===== config.mk =====
export PLATFORM = asap7
export DESIGN_NAME = pll_reconfig_seq
export DESIGN_NICKNAME = d
export VERILOG_FILES = /design/src/rtl/pll_reconfig_pkg.sv /design/src/rtl/sync_2ff.sv /design/src/rtl/pll_reconfig_seq.sv
export SDC_FILE = /design/constraint.sdc
export NUM_CORES = 1
export LEC_CHECK = 0
export BUFFER_PORTS_ARGS = -buffer_cell BUFx2_ASAP7_75t_R
export CAP_MARGIN = 5
export CELL_PAD_IN_SITES_DETAIL_PLACEMENT = 1
export CELL_PAD_IN_SITES_GLOBAL_PLACEMENT = 1
export CORE_ASPECT_RATIO = 1.4
export CORE_MARGIN = 1.2
export CORE_UTILIZATION = 41
export CORNER = TC
export CTS_BUF_LIST = BUFx8_ASAP7_75t_R
export DETAILED_ROUTE_END_ITERATION = 8
export PLACE_DENSITY = 0.83
export SLEW_MARGIN = 10
export SYNTH_ARGS = -nofsm -noshare
export SYNTH_HDL_FRONTEND = slang
export SYNTH_HIERARCHICAL = 1
export SYNTH_MINIMUM_KEEP_SIZE = 0
export SYNTH_SLANG_ARGS = --single-unit

===== constraint.sdc =====
# times in ps, capacitances in fF
create_clock -name clk_tb -period 370 [get_ports clk_tb]
set_input_delay 18.5 -clock clk_tb [delete_from_list [all_inputs] [get_ports clk_tb]]
set_output_delay 18.5 -clock clk_tb [all_outputs]
set_load 2 [all_outputs]

===== src/rtl/pll_reconfig_pkg.sv =====
// Shared types and constants for the PLL reconfiguration sequencer.
package pll_reconfig_pkg;

    typedef enum logic [2:0] {
        ST_IDLE,
        ST_PWD,
        ST_RST,
        ST_WAIT_LOCK,
        ST_STABLE,
        ST_LOCKED
    } state_t;

    localparam logic [1:0] ERR_NONE      = 2'b00;
    localparam logic [1:0] ERR_TIMEOUT   = 2'b01;
    localparam logic [1:0] ERR_LOCK_LOST = 2'b10;
    localparam logic [1:0] ERR_BAD_CFG   = 2'b11;

    localparam logic [9:0]  DYN_ODIV_RST  = 10'd100;
    localparam logic [9:0]  DYN_DUTY_RST  = 10'd100;
    localparam logic [12:0] DYN_PHASE_RST = 13'd16;

    // Zero divider, or duty beyond twice the divider, cannot be programmed.
    function automatic logic cfg_is_bad(input logic [9:0] odiv, input logic [9:0] duty);
        return (odiv == '0) || ({1'b0, duty} > {odiv, 1'b0});
    endfunction

endpackage


===== src/rtl/sync_2ff.sv =====
// Width-parameterized two-flop synchronizer with async active-low clear.
module sync_2ff #(
    parameter int unsigned WIDTH = 1
) (
    input  logic             clk,
    input  logic             rst_n,
    input  logic [WIDTH-1:0] i_d,
    output logic [WIDTH-1:0] o_q
);

    logic [WIDTH-1:0] r_meta;
    logic [WIDTH-1:0] r_sync;

    always_ff @(posedge clk or negedge rst_n) begin
        if (!rst_n) begin
            r_meta <= '0;
            r_sync <= '0;
        end else begin
            r_meta <= i_d;
            r_sync <= r_meta;
        end
    end

    assign o_q = r_sync;

endmodule


===== src/rtl/pll_reconfig_seq.sv =====
// PLL bring-up / reconfiguration sequencer: power-down, reset, lock wait,
// lock qualification and lock-loss supervision.
module pll_reconfig_seq
    import pll_reconfig_pkg::*;
#(
    parameter int unsigned PWD_CYCLES   = 10,
    parameter int unsigned RST_CYCLES   = 10,
    parameter int unsigned LOCK_TIMEOUT = 65535,
    parameter int unsigned LOCK_STABLE  = 16
) (
    input  logic        clk_tb,
    input  logic        rst_n,
    input  logic        cfg_valid,
    output logic        cfg_ready,
    input  logic [9:0]  cfg_odiv,
    input  logic [9:0]  cfg_duty,
    input  logic [12:0] cfg_phase,
    input  logic        pll_lock,
    output logic        pll_pwd,
    output logic        pll_rst,
    output logic [9:0]  dyn_odiv0,
    output logic [9:0]  dyn_duty0,
    output logic [12:0] dyn_phase0,
    output logic        busy,
    output logic        done,
    output logic        err,
    output logic [1:0]  err_code,
    output logic [7:0]  lock_loss_cnt
);

    localparam logic [15:0] C_PWD_LAST = 16'(PWD_CYCLES - 1);
    localparam logic [15:0] C_RST_LAST = 16'(RST_CYCLES - 1);
    localparam logic [15:0] C_TO_LAST  = 16'(LOCK_TIMEOUT - 1);
    // The WAIT_LOCK cycle that saw lock already counts as the first stable cycle.
    localparam logic [15:0] C_STB_LAST = 16'((LOCK_STABLE > 1) ? (LOCK_STABLE - 2) : 0);

    state_t      r_state;
    state_t      w_state_nxt;
    logic [15:0] r_cnt;
    logic [15:0] w_cnt_nxt;
    logic        w_lock_s;
    logic        w_xfer;
    logic        w_bad;
    logic        w_load;
    logic        w_done_nxt;
    logic        w_err_nxt;
    logic [1:0]  w_code_nxt;
    logic        w_loss_inc;

    logic        r_pwd, r_rst, r_busy, r_done, r_err;
    logic [1:0]  r_err_code;
    logic [7:0]  r_loss;
    logic [9:0]  r_odiv, r_duty;
    logic [12:0] r_phase;

    sync_2ff #(.WIDTH(1)) u_lock_sync (
        .clk   (clk_tb),
        .rst_n (rst_n),
        .i_d   (pll_lock),
        .o_q   (w_lock_s)
    );

    assign cfg_ready = (r_state == ST_IDLE) || (r_state == ST_LOCKED);
    assign w_xfer    = cfg_valid && cfg_ready;
    assign w_bad     = cfg_is_bad(cfg_odiv, cfg_duty);

    always_comb begin
        w_state_nxt = r_state;
        w_load      = 1'b0;
        w_done_nxt  = 1'b0;
        w_err_nxt   = 1'b0;
        w_code_nxt  = r_err_code;
        w_loss_inc  = 1'b0;
        unique case (r_state)
            ST_IDLE: begin
                if (w_xfer && !w_bad) begin
                    w_load      = 1'b1;
                    w_state_nxt = ST_PWD;
                end else if (w_xfer) begin
                    w_err_nxt  = 1'b1;
                    w_code_nxt = ERR_BAD_CFG;
                end else begin
                    w_state_nxt = ST_RST;
                end
            end
            ST_PWD: begin
                if (r_cnt == C_PWD_LAST) w_state_nxt = ST_RST;
            end
            ST_RST: begin
                if (r_cnt == C_RST_LAST) w_state_nxt = ST_WAIT_LOCK;
            end
            ST_WAIT_LOCK: begin
                if (w_lock_s) begin
                    if (LOCK_STABLE <= 1) begin
                        w_state_nxt = ST_LOCKED;
                        w_done_nxt  = 1'b1;
                    end else begin
                        w_state_nxt = ST_STABLE;
                    end
                end else if (r_cnt == C_TO_LAST) begin
                    w_err_nxt   = 1'b1;
                    w_code_nxt  = ERR_TIMEOUT;
                    w_state_nxt = ST_PWD;
                end
            end
            ST_STABLE: begin
                if (!w_lock_s) begin
                    w_state_nxt = ST_WAIT_LOCK;
                end else if (r_cnt == C_STB_LAST) begin
                    w_state_nxt = ST_LOCKED;
                    w_done_nxt  = 1'b1;
                end
            end
            ST_LOCKED: begin
                // A good transfer outranks a simultaneous lock loss.
                if (w_xfer && !w_bad) begin
                    w_load      = 1'b1;
                    w_state_nxt = ST_PWD;
                end else if (!w_lock_s) begin
                    w_err_nxt   = 1'b1;
                    w_code_nxt  = ERR_LOCK_LOST;
                    w_loss_inc  = 1'b1;
                    w_state_nxt = ST_WAIT_LOCK;
                end else if (w_xfer) begin
                    w_err_nxt  = 1'b1;
                    w_code_nxt = ERR_BAD_CFG;
                end
            end
            default: w_state_nxt = ST_IDLE;
        endcase
        w_cnt_nxt = (w_state_nxt != r_state) ? '0 : r_cnt + 16'd1;
    end

    always_ff @(posedge clk_tb or negedge rst_n) begin
        if (!rst_n) begin
            r_state    <= ST_IDLE;
            r_cnt      <= '0;
            r_pwd      <= 1'b0;
            r_rst      <= 1'b1;
            r_busy     <= 1'b0;
            r_done     <= 1'b0;
            r_err      <= 1'b0;
            r_err_code <= ERR_NONE;
            r_loss     <= '0;
            r_odiv     <= DYN_ODIV_RST;
            r_duty     <= DYN_DUTY_RST;
            r_phase    <= DYN_PHASE_RST;
        end else begin
            r_state    <= w_state_nxt;
            r_cnt      <= w_cnt_nxt;
            r_pwd      <= (w_state_nxt == ST_PWD);
            r_rst      <= (w_state_nxt == ST_RST) || (w_state_nxt == ST_IDLE);
            r_busy     <= (w_state_nxt != ST_IDLE) && (w_state_nxt != ST_LOCKED);
            r_done     <= w_done_nxt;
            r_err      <= w_err_nxt;
            r_err_code <= w_code_nxt;
            if (w_loss_inc && (r_loss != 8'hFF)) r_loss <= r_loss + 8'd1;
            if (w_load) begin
                r_odiv  <= cfg_odiv;
                r_duty  <= cfg_duty;
                r_phase <= cfg_phase;
            end
        end
    end

    assign pll_pwd       = r_pwd;
    assign pll_rst       = r_rst;
    assign busy          = r_busy;
    assign done          = r_done;
    assign err           = r_err;
    assign err_code      = r_err_code;
    assign lock_loss_cnt = r_loss;
    assign dyn_odiv0     = r_odiv;
    assign dyn_duty0     = r_duty;
    assign dyn_phase0    = r_phase;

endmodule


# Word level (Yosys, flattened, before mapping)

Index checks and enable logic that the tools add are counted.

Output and inout port bits: 49
Flip-flop bits (word level): 69
Word-level logic and storage cells: 83

Reductions and logical operators: 15
Muxes and demuxes: 34
Order comparisons: 1
Eq/ne operators: 17
$add $sub $neg: 2

Operators by type and width:

| kind                                                 | count |
|---|---|
| equality test 16 x 4 -> 1 bit, second input constant | 2 |
| two-way mux 3 bit                                    | 10 |
| one-hot mux 3 bit (6 select lines)                   | 1 |
| adder 16 x 1 -> 16 bit, second input constant        | 1 |
| equality test 16 bit, second input constant          | 1 |
| two-way mux 16 bit                                   | 1 |
| two-way mux 1 bit                                    | 14 |
| two-way mux 2 bit                                    | 6 |
| greater-than comparator 10 x 11 -> 1 bit             | 1 |
| logical NOT 10 bit                                   | 1 |
| equality test 3 x 2 -> 1 bit, second input constant  | 3 |
| adder 8 x 1 -> 8 bit, second input constant          | 1 |
| inequality test 2 bit, second input constant         | 4 |
| inequality test 8 bit, second input constant         | 1 |
| equality test 3 x 1 -> 1 bit, second input constant  | 2 |
| equality test 3 bit, second input constant           | 2 |
| logical NOT 3 bit                                    | 2 |
| one-hot mux 2 bit (3 select lines)                   | 1 |
| nonzero test 3 bit                                   | 2 |
| AND reduction 5 bit                                  | 1 |
| logical AND 1 bit                                    | 4 |
| logical OR 1 bit                                     | 3 |
| inequality test 3 bit                                | 1 |
| inequality test 3 bit, second input constant         | 1 |
| other kinds (3)                                      | 3 |

# Longest topological paths before layout

Depth in word-level cells: 8
Mapped depth: 10

# Modules after synthesis

The synthesis kept the hierarchy.

Modules (own cells, without submodules):

| module           | area an instance (sq um) | instances | cells each |
|---|---|---|---|
| pll_reconfig_seq | 53.290                   | 1         | 375 |
| sync_2ff         | 0.948                    | 1         | 5 |

# Worst setup path after synthesis

Ideal clock, no wire load.

Path kind: register -> register
Start: reg r_cnt[1]
End: reg r_cnt[15]
Setup time: 19.9 ps
Cell stages (with the launch flop): 9
Data required time: 350.1 ps
Slack: -13.7 ps
Clock period less this slack: 383.7 ps
Arrival: 363.8 ps
Cells stage by stage: DFFASRHQNx1 > OR3x1 > OR2x2 > OR4x1 > OR3x1 > OR3x1 > OR2x2 > XOR2x2 > AND3x2

Cells in the longest elaborated chain, start to end: 6
Elaborated cells between the ends (all ways): 13

Ends and longest elaborated chain:

| item                                                                         | line                                             | source |
|---|---|---|
| start, declared                                                              | pll_reconfig_seq.sv:39                           | `logic [15:0] r_cnt;` |
| start signal, assigned                                                       | pll_reconfig_seq.sv:150                          | `r_cnt <= w_cnt_nxt;` |
| equality test 16 x 4 -> 1 bit / equality test 16 bit (equally long branches) | pll_reconfig_seq.sv:109, pll_reconfig_seq.sv:100 |  |
| two-way mux 3 bit (on tied branches)                                         | pll_reconfig_seq.sv:109, pll_reconfig_seq.sv:100 |  |
| two-way mux 3 bit (on tied branches)                                         | pll_reconfig_seq.sv:107, pll_reconfig_seq.sv:93  |  |
| one-hot mux 3 bit (6 select lines)                                           | pll_reconfig_seq.sv:74                           | `unique case (r_state)` |
| inequality test 3 bit                                                        | pll_reconfig_seq.sv:131                          | `w_cnt_nxt = (w_state_nxt != r_state) ? '0 : r_cnt + 16'd1;` |
| two-way mux 16 bit *                                                         | pll_reconfig_seq.sv:131                          |  |
| net w_cnt_nxt[15]                                                            | pll_reconfig_seq.sv:40                           | `logic [15:0] w_cnt_nxt;` |

Mark *: on every way through the listed nets, which the timed path passes. The rest lies on a longest branch.
A chain may end at the register's enable or synchronous reset.

# Worst setup path after layout

Start: reg r_cnt[4]
End: reg r_cnt[15]

Same word-level chain as after synthesis.

==> flow_metrics.tcl <==
set metrics [dict create \
    clkPwrFrac_pct 17.6 \
    cts_made_buffers 9 \
    synth_top_area_share_pct 48.2 \
    grt.m2_usage_pct 15.4 \
    clk-insertion-delay-late_ps 54 \
    dieArea_um2 194 \
    cts_buffer_depth 2 \
    grt_start_max_net_pins 39 \
    drt_first_iter_violations 79 \
    fin_crit_sh_pct 97.1 \
    drive_gt1_share_pct 33.4 \
    initial_core_util_pct 42.4 \
    status "finished, final reports clean" \
    ys_ff_latch 69 \
    whs_ps 2.85 \
    vdd_drop_max_uv 4360 \
    core_region_area_um2 128 \
    first_global_vias 4220 \
    setup_ws_ps 10.9 \
    netlist_area_um2 54.2 \
    grtUsageTotal_pct 8.01 \
    fp.dieH_um 16.0 \
    cts_resized 0 \
    synthXorXnorAreaFrac_pct 7.55 \
    power_density_mw_per_mm2 14900 \
    netlist-cell-type-count 37 \
    power.net_switching_mw 0.413 \
    n_antenna_cell 0 \
    cts_tree "built" \
    synth_comb_area_leader "simple AND/OR/NAND/NOR gates" \
    busiest_layer "M3" \
    yosysSeqAreaShare_pct 48.2 \
    m4_usage_pct 2.78 \
    synth-simple-area-share_pct 21.3 \
    fin_worst_skew_ps 3.66 \
    grt_overflow 0 \
    fin_nets 606 \
    p_sw_share_pct 39.2 \
    power_frac_seq_pct 32.3 \
    slew_headroom_pct 41.9 \
    synthTopCellsByArea "DFFASRHQNx1, AO21x1, AND3x1, INVx1, XOR2x2" \
    final_hold_viol_count 0 \
    gp_congestion 0.583 \
    synthAdderAreaFrac_pct 0.242 \
    max_freq_mhz 2780 \
    routed_wl_mm 1.26 \
    portBuffers 85 \
    required_ps 405 \
    arrival_ps 394 \
    synth.top_cells.by_count "DFFASRHQNx1, INVx1, AO21x1" \
    synth_compound_area_share_pct 14.0 \
    drtAntennaViolNets 0 \
    synth_largest_area_cell "DFFASRHQNx1" \
    fp-row-count 49 \
    syn_inst 380 \
    setup_viol 0 \
    crit_type "reg -> reg" \
    startpoint_type "flop" \
    cp_max_fo 5 \
    slew_viol_final 0 \
    dr.pass1.iters 4 \
    nFillCells 961 \
    min_period_ps 359 \
    drcViolationCount 0 \
    root_buffer "BUFx8" \
    die_w_um 12.1 \
    ys_warn_count 33 \
    rsz0062_at_grt "no" \
    p_int_mw 0.641 \
    postSynthAreaPerCell_um2 0.143 \
    wl_per_cell_um 1.87 \
    combinationalPowerShare_pct 50.1 \
    p_leak_nw 50.8 \
    io_pins 86 \
    maxCapViolations 0 \
    clk_pin_slew_ps 16 \
    dp_hpwl_um 945 \
    grt_pass1_wl_mm 2.04 \
    postSynth.asyncResetShare_pct 100 \
    htreeDepth 3 \
    area_delta_synth_final_pct 30.1 \
    worstHoldPathType "in -> reg" \
    vias_per_cell 6.10 \
    synthFlopType "DFFASRHQNx1" \
    dp_slack_ps 13.3 \
    cts.sinks 69 \
    yosysMostFrequentCell "DFFASRHQNx1" \
    num_vias 4102 \
    endpoint_kind "flop" \
    worst_slew_pin_slew_ps 186 \
    grt_use_m3_pct 17.7 \
]
## layer usage
layer | wire length (um) | up-vias
M7 | 0 | -
M6 | 0 | 0
M5 | 59 | 2
M4 | 89 | 57
M3 | 674 | 193
M2 | 432 | 2272
M1 | - | 1578
## power groups by stage
| stage | clock [mW] | sequential (mW) | combinational, mW |
|---|---|---|---|
| 6_report | 0.186 | 0.341 | 0.528 |
| 5_1_grt | 0.195 | 0.345 | 0.553 |
| 4_1_cts | 0.187 | 0.342 | 0.527 |
| 3_5_place_dp | 0 | 0.346 | 0.520 |
| 3_3_place_gp | 0 | 0.344 | 0.515 |
| 2_1_floorplan | 0 | 0.339 | 0.397 |
## cell usage in the layout, fill, tap and decap left out, types with 3 or more instances in the layout
| master | synthesis | layout |
|---|---|---|
| BUFx2 | 16 | 105 |
| INVx1 | 68 | 69 |
| DFFASRHQNx1 | 69 | 69 |
| TIEHIx1 | 2 | 69 |
| AO21x1 | 46 | 46 |
| AND3x1 | 45 | 45 |
| BUFx3 | 1 | 25 |
| AND4x1 | 17 | 17 |
| OR4x1 | 15 | 15 |
| XOR2x2 | 11 | 11 |
| NAND2x1 | 10 | 10 |
| OR3x1 | 10 | 10 |
| BUFx8 | 0 | 10 |
| XNOR2x2 | 8 | 8 |
| NOR2x1 | 7 | 7 |
| OA21x2 | 6 | 6 |
| XNOR2x1 | 6 | 6 |
| OAI21x1 | 5 | 5 |
| INVx3 | 2 | 5 |
| AND2x2 | 4 | 4 |
| OR2x2 | 4 | 4 |
| OA211x2 | 3 | 3 |
## cells by family (layout without fill, tap and decap cells)
family	count (synthesis)	count (layout)
other	2	69
AOI/OAI and AO/OA	72	72
DFF	69	69
and+or+nand+nor	122	122
buffers and inverters	89	216
xor gates and xnor gates	25	25
adders and majority gates	1	1
## final cells by class
class | instances | area [um2] | area share [%]
tie cells | 69 | 3.02 | 4.28
well taps | 98 | 2.86 | 4.05
clock buffers | 10 | 1.75 | 2.48
repair buffers | 130 | 9.84 | 14.0
clock inverters | 6 | 0.467 | 0.661
inverters | 70 | 3.12 | 4.42
multi-input cells | 220 | 23.3 | 33.1
flip-flops and latches | 69 | 26.2 | 37.1
## repair_timing
item | in CTS | in global routing
setup endpoints to repair | 0 | 1
setup buffers | 0 | 2
hold endpoints to repair | 32 | 0
hold buffers | 20 | 0
## critical path: stages (launching register included)
cell	delay, ps
DFFASRHQNx1	62
BUFx3	29
OR4x1	48
OR4x1	46
OR3x1	33
OR3x1	36
OR2x2	27
XOR2x2	32
AND3x2	27
## through the flow
stage	power, mW	utilization (%)	instances	setup TNS, ps	cell area [um2]
final	1.05	55.2	672	0	70.5
after detailed placement	0.866	52.1	634	0	66.7
after CTS	1.06	55.0	670	0	70.4
after global routing	1.09	55.2	672	0	70.5
after floorplan	0.736	-	447	-11.5	57.2
after global placement	0.858	52.1	634	0	66.7
## sequential cells by signal (all words and copies together) (netlist names)
signal and cells:
err_code 2, r_cnt 16, done 1, dyn_duty0 10, busy 1, u_lock_sync/r_meta 1
lock_loss_cnt 8, dyn_odiv0 10, pll_pwd 1, r_state 3, pll_rst 1, u_lock_sync/o_q 1
dyn_phase0 13, err 1
## final timing paths
check	start	to	slack, ps	cells past startpoint
min reg2reg	u_lock_sync/r_meta$_DFF_PN0_	u_lock_sync/o_q$_DFF_PN0_	52	1
max reg2reg	r_cnt[4]$_DFF_PN0_	r_cnt[15]$_DFF_PN0_	11	8
min	cfg_duty[2]	dyn_duty0[2]$_DFFE_PN1P_	3	3
max	r_cnt[4]$_DFF_PN0_	r_cnt[15]$_DFF_PN0_	11	8
min in group asynchronous	rst_n	dyn_odiv0[1]$_DFFE_PN0P_	8	2
max in group asynchronous	rst_n	r_cnt[7]$_DFF_PN0_	249	3
No activity file was read; power rests on OpenSTA's default activity.
